## src/rtl/uc_pkg.sv

```systemverilog
// Shared encodings for the multicycle control unit: state codes, ALU/mux selects,
// default opcodes and the control word driven by the output decoder.
package uc_pkg;

    // Default MIPS-subset opcodes
    localparam logic [5:0] OP_RTYPE_DEF = 6'b000000;
    localparam logic [5:0] OP_LW_DEF    = 6'b100011;
    localparam logic [5:0] OP_SW_DEF    = 6'b101011;
    localparam logic [5:0] OP_BEQ_DEF   = 6'b000100;
    localparam logic [5:0] OP_J_DEF     = 6'b000010;
    localparam logic [5:0] OP_ADDI_DEF  = 6'b001000;
    localparam logic [5:0] OP_MUL_DEF   = 6'b011100;

    // FSM state codes; 14 and 15 are unreachable and fall back to IDLE
    typedef logic [3:0] estado_t;
    localparam estado_t S_IDLE     = 4'd0;
    localparam estado_t S_FETCH    = 4'd1;
    localparam estado_t S_DECODE   = 4'd2;
    localparam estado_t S_EXEC_R   = 4'd3;
    localparam estado_t S_R_WB     = 4'd4;
    localparam estado_t S_EXEC_I   = 4'd5;
    localparam estado_t S_I_WB     = 4'd6;
    localparam estado_t S_MEM_ADDR = 4'd7;
    localparam estado_t S_MEM_RD   = 4'd8;
    localparam estado_t S_MEM_WB   = 4'd9;
    localparam estado_t S_MEM_WR   = 4'd10;
    localparam estado_t S_BRANCH   = 4'd11;
    localparam estado_t S_JUMP     = 4'd12;
    localparam estado_t S_TRAP     = 4'd13;

    // ALU function codes
    localparam logic [2:0] ALU_ADD   = 3'b000;
    localparam logic [2:0] ALU_SUB   = 3'b001;
    localparam logic [2:0] ALU_FUNCT = 3'b010;
    localparam logic [2:0] ALU_MUL   = 3'b011;

    // ALU B-input mux selects
    localparam logic [1:0] SRCB_RT     = 2'b00;
    localparam logic [1:0] SRCB_CUATRO = 2'b01;
    localparam logic [1:0] SRCB_IMM    = 2'b10;
    localparam logic [1:0] SRCB_IMM_SH = 2'b11;

    // Next-PC mux selects
    localparam logic [1:0] PCSRC_ALU    = 2'b00;
    localparam logic [1:0] PCSRC_ALUOUT = 2'b01;
    localparam logic [1:0] PCSRC_JUMP   = 2'b10;

    // One cycle's worth of datapath controls
    typedef struct packed {
        logic       pc_write;
        logic       pc_write_cond;
        logic       iord;
        logic       mem_read;
        logic       mem_write;
        logic       ir_write;
        logic       mem_to_reg;
        logic       reg_dst;
        logic       reg_write;
        logic       alu_src_a;
        logic [1:0] alu_src_b;
        logic [2:0] alu_op;
        logic [1:0] pc_source;
        logic       instr_done;
    } ctrl_t;

endpackage

```

## src/rtl/uc_decodificador_salidas.sv

```systemverilog
// Combinational output decoder: state plus mem_ready gating -> control word.
// IDLE, TRAP and any unreachable code drive an all-zero word.
module uc_decodificador_salidas
    import uc_pkg::*;
(
    input  estado_t estado,
    input  logic    mem_ready,
    input  logic    es_mul,
    output ctrl_t   ctrl
);

    // Moore decode; only the memory states look at mem_ready
    always_comb begin
        ctrl = '0;
        case (estado)
            S_FETCH: begin
                ctrl.mem_read  = 1'b1;
                ctrl.iord      = 1'b0;
                ctrl.alu_src_a = 1'b0;
                ctrl.alu_src_b = SRCB_CUATRO;
                ctrl.alu_op    = ALU_ADD;
                ctrl.pc_source = PCSRC_ALU;
                ctrl.ir_write  = mem_ready;
                ctrl.pc_write  = mem_ready;
            end
            S_DECODE: begin
                ctrl.alu_src_a = 1'b0;
                ctrl.alu_src_b = SRCB_IMM_SH;
                ctrl.alu_op    = ALU_ADD;
            end
            S_EXEC_R: begin
                ctrl.alu_src_a = 1'b1;
                ctrl.alu_src_b = SRCB_RT;
                ctrl.alu_op    = es_mul ? ALU_MUL : ALU_FUNCT;
            end
            S_R_WB: begin
                ctrl.reg_dst    = 1'b1;
                ctrl.reg_write  = 1'b1;
                ctrl.instr_done = 1'b1;
            end
            S_EXEC_I, S_MEM_ADDR: begin
                ctrl.alu_src_a = 1'b1;
                ctrl.alu_src_b = SRCB_IMM;
                ctrl.alu_op    = ALU_ADD;
            end
            S_I_WB: begin
                ctrl.reg_write  = 1'b1;
                ctrl.instr_done = 1'b1;
            end
            S_MEM_RD: begin
                ctrl.mem_read = 1'b1;
                ctrl.iord     = 1'b1;
            end
            S_MEM_WB: begin
                ctrl.mem_to_reg = 1'b1;
                ctrl.reg_write  = 1'b1;
                ctrl.instr_done = 1'b1;
            end
            S_MEM_WR: begin
                ctrl.mem_write  = 1'b1;
                ctrl.iord       = 1'b1;
                ctrl.instr_done = mem_ready;
            end
            S_BRANCH: begin
                ctrl.alu_src_a     = 1'b1;
                ctrl.alu_src_b     = SRCB_RT;
                ctrl.alu_op        = ALU_SUB;
                ctrl.pc_write_cond = 1'b1;
                ctrl.pc_source     = PCSRC_ALUOUT;
                ctrl.instr_done    = 1'b1;
            end
            S_JUMP: begin
                ctrl.pc_write   = 1'b1;
                ctrl.pc_source  = PCSRC_JUMP;
                ctrl.instr_done = 1'b1;
            end
            default: ctrl = '0;
        endcase
    end

endmodule

```

## src/rtl/unidad_control_multiciclo.sv

```systemverilog
// Multicycle MIPS-subset control unit: state register, next-state logic,
// opcode flags captured in DECODE and the sticky illegal-opcode trap.
module unidad_control_multiciclo
    import uc_pkg::*;
#(
    parameter int                    OPCODE_W = 6,
    parameter int                    ALUOP_W  = 3,
    parameter logic [OPCODE_W-1:0]   OP_RTYPE = OP_RTYPE_DEF,
    parameter logic [OPCODE_W-1:0]   OP_LW    = OP_LW_DEF,
    parameter logic [OPCODE_W-1:0]   OP_SW    = OP_SW_DEF,
    parameter logic [OPCODE_W-1:0]   OP_BEQ   = OP_BEQ_DEF,
    parameter logic [OPCODE_W-1:0]   OP_J     = OP_J_DEF,
    parameter logic [OPCODE_W-1:0]   OP_ADDI  = OP_ADDI_DEF,
    parameter logic [OPCODE_W-1:0]   OP_MUL   = OP_MUL_DEF
) (
    input  logic                clk,
    input  logic                rst_n,
    input  logic [OPCODE_W-1:0] Opcode,
    input  logic                mem_ready,
    output logic                PCWrite,
    output logic                PCWriteCond,
    output logic                IorD,
    output logic                MemRead,
    output logic                MemToWrite,
    output logic                IRWrite,
    output logic                MemToReg,
    output logic                RegDst,
    output logic                RegisterWrite,
    output logic                ALUSrcA,
    output logic [1:0]          ALUSrcB,
    output logic [ALUOP_W-1:0]  ALUOp,
    output logic [1:0]          PCSource,
    output logic                instr_done,
    output logic                illegal_op
);

    estado_t estado, estado_sig;
    logic    es_mul;   // opcode seen in DECODE was MUL
    logic    es_lw;    // opcode seen in DECODE was LW (else SW on the memory path)
    ctrl_t   ctrl;

    // Next-state: memory states hold until mem_ready, TRAP holds until reset
    always_comb begin
        estado_sig = S_IDLE;
        case (estado)
            S_IDLE:     estado_sig = S_FETCH;
            S_FETCH:    estado_sig = mem_ready ? S_DECODE : S_FETCH;
            S_DECODE: begin
                if (Opcode == OP_RTYPE || Opcode == OP_MUL) estado_sig = S_EXEC_R;
                else if (Opcode == OP_LW || Opcode == OP_SW) estado_sig = S_MEM_ADDR;
                else if (Opcode == OP_BEQ)  estado_sig = S_BRANCH;
                else if (Opcode == OP_J)    estado_sig = S_JUMP;
                else if (Opcode == OP_ADDI) estado_sig = S_EXEC_I;
                else                        estado_sig = S_TRAP;
            end
            S_EXEC_R:   estado_sig = S_R_WB;
            S_R_WB:     estado_sig = S_FETCH;
            S_EXEC_I:   estado_sig = S_I_WB;
            S_I_WB:     estado_sig = S_FETCH;
            S_MEM_ADDR: estado_sig = es_lw ? S_MEM_RD : S_MEM_WR;
            S_MEM_RD:   estado_sig = mem_ready ? S_MEM_WB : S_MEM_RD;
            S_MEM_WB:   estado_sig = S_FETCH;
            S_MEM_WR:   estado_sig = mem_ready ? S_FETCH : S_MEM_WR;
            S_BRANCH:   estado_sig = S_FETCH;
            S_JUMP:     estado_sig = S_FETCH;
            S_TRAP:     estado_sig = S_TRAP;
            default:    estado_sig = S_IDLE;
        endcase
    end

    // State register, DECODE-time opcode flags and sticky trap flag
    always_ff @(posedge clk) begin
        if (!rst_n) begin
            estado     <= S_IDLE;
            es_mul     <= 1'b0;
            es_lw      <= 1'b0;
            illegal_op <= 1'b0;
        end else begin
            estado <= estado_sig;
            if (estado == S_DECODE) begin
                es_mul <= (Opcode == OP_MUL);
                es_lw  <= (Opcode == OP_LW);
            end
            if (estado_sig == S_TRAP)
                illegal_op <= 1'b1;
        end
    end

    uc_decodificador_salidas u_dec (
        .estado    (estado),
        .mem_ready (mem_ready),
        .es_mul    (es_mul),
        .ctrl      (ctrl)
    );

    assign PCWrite       = ctrl.pc_write;
    assign PCWriteCond   = ctrl.pc_write_cond;
    assign IorD          = ctrl.iord;
    assign MemRead       = ctrl.mem_read;
    assign MemToWrite    = ctrl.mem_write;
    assign IRWrite       = ctrl.ir_write;
    assign MemToReg      = ctrl.mem_to_reg;
    assign RegDst        = ctrl.reg_dst;
    assign RegisterWrite = ctrl.reg_write;
    assign ALUSrcA       = ctrl.alu_src_a;
    assign ALUSrcB       = ctrl.alu_src_b;
    assign ALUOp         = ALUOP_W'(ctrl.alu_op);
    assign PCSource      = ctrl.pc_source;
    assign instr_done    = ctrl.instr_done;

endmodule
```

## config.mk

```make
export PLATFORM = asap7
export DESIGN_NAME = unidad_control_multiciclo
export DESIGN_NICKNAME = d
export VERILOG_FILES = /design/src/rtl/uc_pkg.sv /design/src/rtl/uc_decodificador_salidas.sv /design/src/rtl/unidad_control_multiciclo.sv
export SDC_FILE = /design/constraint.sdc
export NUM_CORES = 1
export LEC_CHECK = 0
export BUFFER_PORTS_ARGS = -buffer_cell BUFx2_ASAP7_75t_R
export CORE_MARGIN = 1
export CORE_UTILIZATION = 52
export CORNER = WC
export CTS_CLUSTER_SIZE = 8
export DETAILED_ROUTE_END_ITERATION = 12
export PLACE_DENSITY = 0.78
export RECOVER_POWER = 100
export REMOVE_ABC_BUFFERS = 1
export SKIP_LAST_GASP = 1
export SYNTH_ARGS = -nofsm -noshare
export SYNTH_HDL_FRONTEND = slang
export SYNTH_HIERARCHICAL = 1
export SYNTH_MINIMUM_KEEP_SIZE = 0
export SYNTH_SLANG_ARGS = --single-unit
```

## constraint.sdc

```tcl
# times in ps, capacitances in fF
create_clock -name clk -period 390 [get_ports clk]
set_input_delay 58.5 -clock clk [delete_from_list [all_inputs] [get_ports clk]]
set_output_delay 58.5 -clock clk [all_outputs]
set_load 5 [all_outputs]
```

## Yosys cells after proc, flatten, opt, wreduce, memory -nomap -nowiden

Cells that the tools add are included.

| storage, ports and cells | value |
|---|---|
| bits in registers | 7 |
| output and inout bits | 19 |
| bits of input ports | 9 |
| logic and storage cells | 57 |

| operators by class | value |
|---|---|
| reduce and logical (&&, ||, !) cells | 10 |
| muxes and demuxes | 23 |
| equality and inequality tests | 20 |

Operator list:

| operator | number |
|---|---|
| one-hot mux 4 bit (9 select lines) | 1 |
| one-hot mux 6 bit (5 select lines) | 1 |
| equality test 4 bit, second input constant | 7 |
| 2-to-1 mux 4 bit | 6 |
| equality test 4 x 3 -> 1 bit, second input constant | 4 |
| equality test 6 bit, second input constant | 2 |
| 2-to-1 mux 1 bit | 10 |
| equality test 4 x 2 -> 1 bit, second input constant | 2 |
| equality test 6 x 2 -> 1 bit, second input constant | 1 |
| equality test 6 x 3 -> 1 bit, second input constant | 1 |
| equality test 6 x 4 -> 1 bit, second input constant | 1 |
| equality test 6 x 5 -> 1 bit, second input constant | 1 |
| logical NOT 6 bit | 1 |
| OR reduction 2 bit | 3 |
| OR reduction 6 bit | 1 |
| OR reduction 5 bit | 1 |
| equality test 4 x 1 -> 1 bit, second input constant | 1 |
| logical NOT 4 bit | 1 |
| 2-to-1 mux 2 bit | 2 |
| one-hot mux 1 bit (2 select lines) | 2 |
| one-hot mux 2 bit (2 select lines) | 1 |
| OR reduction 3 bit | 1 |
| logical OR 1 bit | 2 |

## Longest topological paths before layout

| depth | value |
|---|---|
| depth after elaboration | 8 |
| gate-level depth with buffers | 7 |
| mapped depth without buffers | 5 |

## By module

Netlist, hierarchy kept.

Modules (own cells, without submodules):

| module | area each (µm²) | sequential area each (µm²) | cells an instance | times used |
|---|---|---|---|---|
| unidad_control_multiciclo | 7.596 | 2.041 | 65 | 1 |
| uc_decodificador_salidas | 4.126 | 0.000 | 43 | 1 |

## Least setup slack after synthesis

No wires, ideal clock.

| timing | value |
|---|---|
| path kind | reg2out |
| start | register estado[2] |
| end | output port PCWriteCond |
| path buffers | 2 |
| data required time | 331.5 ps |
| cell stages (with the launch flop) | 7 |
| setup slack | 7.9 ps |
| arrival | 323.6 ps |
| path through | DFFHQNx1 > BUFx4f > INVx2 > INVx4 > AND2x4 > AND3x1 > BUFx2 |

| between the ends | value |
|---|---|
| word-level cells in the longest chain between the ends | 2 |

Ends and longest elaborated chain:

| item | RTL line | text |
|---|---|---|
| start, declared | unidad_control_multiciclo.sv:37 | `estado_t estado, estado_sig;` |
| start signal, assigned | unidad_control_multiciclo.sv:79 | `estado <= estado_sig;` |
| equality test 4 bit | uc_decodificador_salidas.sv:15 | `case (estado)` |
| 2-to-1 mux 1 bit | uc_decodificador_salidas.sv:15 |  |
| end, declared | unidad_control_multiciclo.sv:21 | `output logic PCWriteCond,` |

No other way between the ends.

## Worst setup path in the final report

| timing | value |
|---|---|
| start | register estado[3] |
| end | output port MemToWrite |

| between the ends | value |
|---|---|
| word-level cells in the longest chain between the ends | 2 |

Ends and longest elaborated chain:

| item | RTL line | text |
|---|---|---|
| equality test 4 bit | uc_decodificador_salidas.sv:15 |  |
| 2-to-1 mux 1 bit | uc_decodificador_salidas.sv:15 |  |
| end, declared | unidad_control_multiciclo.sv:24 | `output logic MemToWrite,` |

No other way between the ends.

==> qor_table.md <==
| Result | This run |
| --- | --- |
| Site Rows | 17 |
| Dominant register cell in the synthesized netlist | DFFHQNx1_ASAP7_75t_R |
| Area fraction in compound gates after synthesis | 0.228 |
| Area grow syn2layout | 32.5% |
| Synthesized flop and latch total | 7 |
| Number of instances in the synthesized netlist | 108 |
| Startpoint kind of the worst setup timing path | flip-flop |
| Root cell of the clock tree | BUFx2_ASAP7_75t_R |
| HPWL after detailed placement | 179 µm |
| Global placer's final weighted congestion | 0.493 |
| Fillers | 141 |
| Outcome | finished with violations |
| Area of the core | 21.6 µm² |
| Total wire length | 241 µm |
| Total global routing overflow | 0 |
| Async S/R FF share, synth | 0 |
| Worst relative slew slack | 0.730 |
| Sequential-to-total area share from yosys stat | 0.174 |
| Slew Viols, Final | 0 |
| Total negative slack for setup checks | -15.6 ps |
| Detailed router's first-iteration violation count | 54 |
| Largest family of logic cells by synthesized area | simple AND/OR/NAND/NOR gates |
| Setup repair after global routing missed its margin | yes |
| Overall fraction of global-route tracks in use | 0.0702 |
| Wire length of the first global-routing pass | 408 µm |
| Worst path top cell family by delay | flip-flops |
| Peak VDD IR | 1.18 mV |
| Routed wire length per instance | 1.35 µm |
| Largest stage delay on the critical path | 108 ps |
| Num CTS Buffers | 3 |
| Area taken by multi-input logic gates | 7.49 µm² |
| Measured slew at the worst slew-check pin | 86.6 ps |
| Clock Power Share | 0.237 |
| Class of the most critical setup path | reg2out |
| Antenna viol nets, final | 0 |
| Syn Std Cell Area | 11.7 µm² |
| Vias | 1051 |
| Critical path's slowest cell | DFFHQNx1_ASAP7_75t_R |
| Post-synthesis share of cell area spent on and, or, nand and nor gates | 0.384 |
| P_int | 37.9 µW |
| Util after Layout | 0.720 |
| H-Tree Depth | 1 |
| Final setup violation count | 6 |
| Fraction of layout cells with a size suffix above 1 | 0.628 |
| Capturing element type of the critical path | output port |
| Footprint of the flip-flops and latches | 2.04 µm² |
| Violations in the final reports | setup timing |
| Count of nets after finishing | 155 |
| Routed vias/inst | 5.87 |
| Post-layout total power | 58.8 µW |
| Data required, critical path | 332 ps |
| Synthesized area per cell | 0.109 µm² |
| Die boundary height | 6.75 µm |
| Number of buffers and inverters on the critical path | 3 |
| Maximum achievable frequency | 2.53 GHz |
| Maximum clock skew at final layout | 2.74 ps |
| Post-route worst hold slack | 43.1 ps |
| Num Clock Sinks | 7 |
| Number of distinct library cell variants in the gate-level netlist after synthesis | 34 |
| Proportion of total power due to net switching | 0.351 |
| First-pass iteration count of the detailed router | 3 |
| Longest Clk Path Bufs | 2 |
| Critical-path maximum fanout | 5 |
| Via count of the first global-routing pass | 959 |
| Die boundary width | 6.75 µm |
| Adder and majority cell fraction of the synthesized area | 0 |
| Clk slew on worst S/H paths | 22 ps |
| Final count of hold timing violations | 0 |
| CTS tree | done |
| Setup slack of the critical path after layout | -4.59 ps |
| Leak pwr | 0.264 µW |
| CTS hold repair buffers | 0 |
| Detailed-route DRC error count | 0 |
| Xor and xnor fraction of the mapped netlist area | 0.0286 |
| Boundary Pins | 28 |
| Maximum number of pins on one net before global-route repair | 11 |
| Net load switching power | 20.6 µW |
| Combinational group share of total power | 0.452 |
| Share of the clock period used by the worst path | 1.01 |
| DIE AREA | 45.5 µm² |
| Power per cell area | 3790 nW/µm² |
| Chain of cells forming the critical path | INVx5 -> BUFx2 -> AND3x2 -> AND2x2 -> BUFx3 |
| Skew-Pair Late Insertion Delay | 55 ps |
| Signal arrival time at the worst endpoint | 336 ps |
| Initial Util | 0.544 |
| Number of port buffers | 26 |
| Ant. Diodes | 0 |
| Maximum capacitance violations | 0 |
| Min cycle time layout | 395 ps |
| Number of warnings reported in the yosys synthesis log | 33 |
| Type of the tightest min-delay check | in2reg |
| Seq pwr share | 0.311 |
cells by family after synthesis:
kind of cell / after synthesis
AOI/OAI and AO/OA: 25
xor gates and xnor gates: 2
buffers and inverters: 27
DFF: 7
other: 1
and+or+nand+nor: 46
final cells by class:
type / instances / share of cell area
Clock buffer: 4 / 0.0188
Inverter: 16 / 0.0620
Timing Repair inverter: 1 / 0.00376
Tap cell: 34 / 0.0638
Multi-Input combinational cell: 73 / 0.483
Timing Repair Buffer: 43 / 0.235
Sequential cell: 7 / 0.131
Tie cell: 1 / 0.00282
metrics by stage:
| step | cells | area [µm²] | setup slack, ps |
|---|---|---|---|
| after global routing | 179 | 15.5 | -16.9 |
| after global placement | 162 | 13.9 | 41.4 |
| final | 179 | 15.5 | -4.59 |
| after CTS | 179 | 15.4 | -4.48 |
| after floorplan | 97 | 10.5 | 0.879 |
| after detailed placement | 162 | 13.9 | 38.1 |
flip-flops by register name, summed over array words and instances (netlist names):
| signal | cells |
|---|---|
| es_lw | 1 |
| es_mul | 1 |
| estado | 4 |
| illegal_op | 1 |
path summary, 6_finish.rpt:
kind                                start                      end  slack, ps  cells past startpoint
setup reg to reg     estado[3]$_SDFF_PN0_  illegal_op$_SDFFE_PN0P_         -5                      7
hold / removal                      rst_n       es_lw$_SDFFE_PN0P_         43                      2
setup / recovery     estado[3]$_SDFF_PN0_               MemToWrite         -5                      5
hold reg to reg   illegal_op$_SDFFE_PN0P_  illegal_op$_SDFFE_PN0P_        100                      2
cells in the mapped netlist, types with 3 or more instances:
cell type,instances,area share
OA21x2_ASAP7_75t_R,11,0.096
AND3x1_ASAP7_75t_R,10,0.075
AND2x2_ASAP7_75t_R,9,0.067
INVx1_ASAP7_75t_R,8,0.030
DFFHQNx1_ASAP7_75t_R,7,0.17
NOR2x1_ASAP7_75t_R,7,0.052
OA211x2_ASAP7_75t_R,5,0.050
AO21x1_ASAP7_75t_R,4,0.030
BUFx3_ASAP7_75t_R,4,0.030
BUFx6f_ASAP7_75t_R,4,0.050
INVx2_ASAP7_75t_R,4,0.020
OR3x1_ASAP7_75t_R,4,0.030
AO32x1_ASAP7_75t_R,3,0.030
layout by cell type, fill, tap and decap left out, types with 2 or more instances in the layout:
master,Yosys,final
BUFx2_ASAP7_75t_R,2,24
BUFx3_ASAP7_75t_R,4,20
OA21x2_ASAP7_75t_R,11,11
AND3x1_ASAP7_75t_R,10,10
AND2x2_ASAP7_75t_R,9,9
INVx1_ASAP7_75t_R,8,7
NOR2x1_ASAP7_75t_R,7,7
DFFHQNx1_ASAP7_75t_R,7,7
INVx2_ASAP7_75t_R,4,5
OA211x2_ASAP7_75t_R,5,5
AO21x1_ASAP7_75t_R,4,4
OR3x1_ASAP7_75t_R,4,4
AND4x1_ASAP7_75t_R,2,3
AO32x1_ASAP7_75t_R,3,3
BUFx6f_ASAP7_75t_R,4,3
INVx3_ASAP7_75t_R,1,2
INVx4_ASAP7_75t_R,2,2
OR4x2_ASAP7_75t_R,2,2
OR4x1_ASAP7_75t_R,2,2
AND2x4_ASAP7_75t_R,2,2
power by group through the flow:
stage,clock [µW],combinational (µW),sequential (µW)
finish,13.9,26.6,18.3
global route,14.7,27.6,18.3
global placement,0,23.5,18.7
CTS,14.0,26.1,18.3
floorplan,0,16.1,19.6
detailed placement,0,23.7,18.7
layer usage:
metal,track usage,wire [µm],vias up
M5,0.0197,9,0
M3,0.143,120,67
M1,-,-,441
M2,0.148,81,526
M6,0,0,0
M4,0.0308,29,17
M7,0,0,-
timing repair:
action                                  CTS  global route
gates resized for setup                  11            10
cloned                                    1             0
pin swaps                                 1             2
endpoints found under the setup margin    8            15
setup buffers                            12             0
No activity file was read; power rests on OpenSTA's default activity.
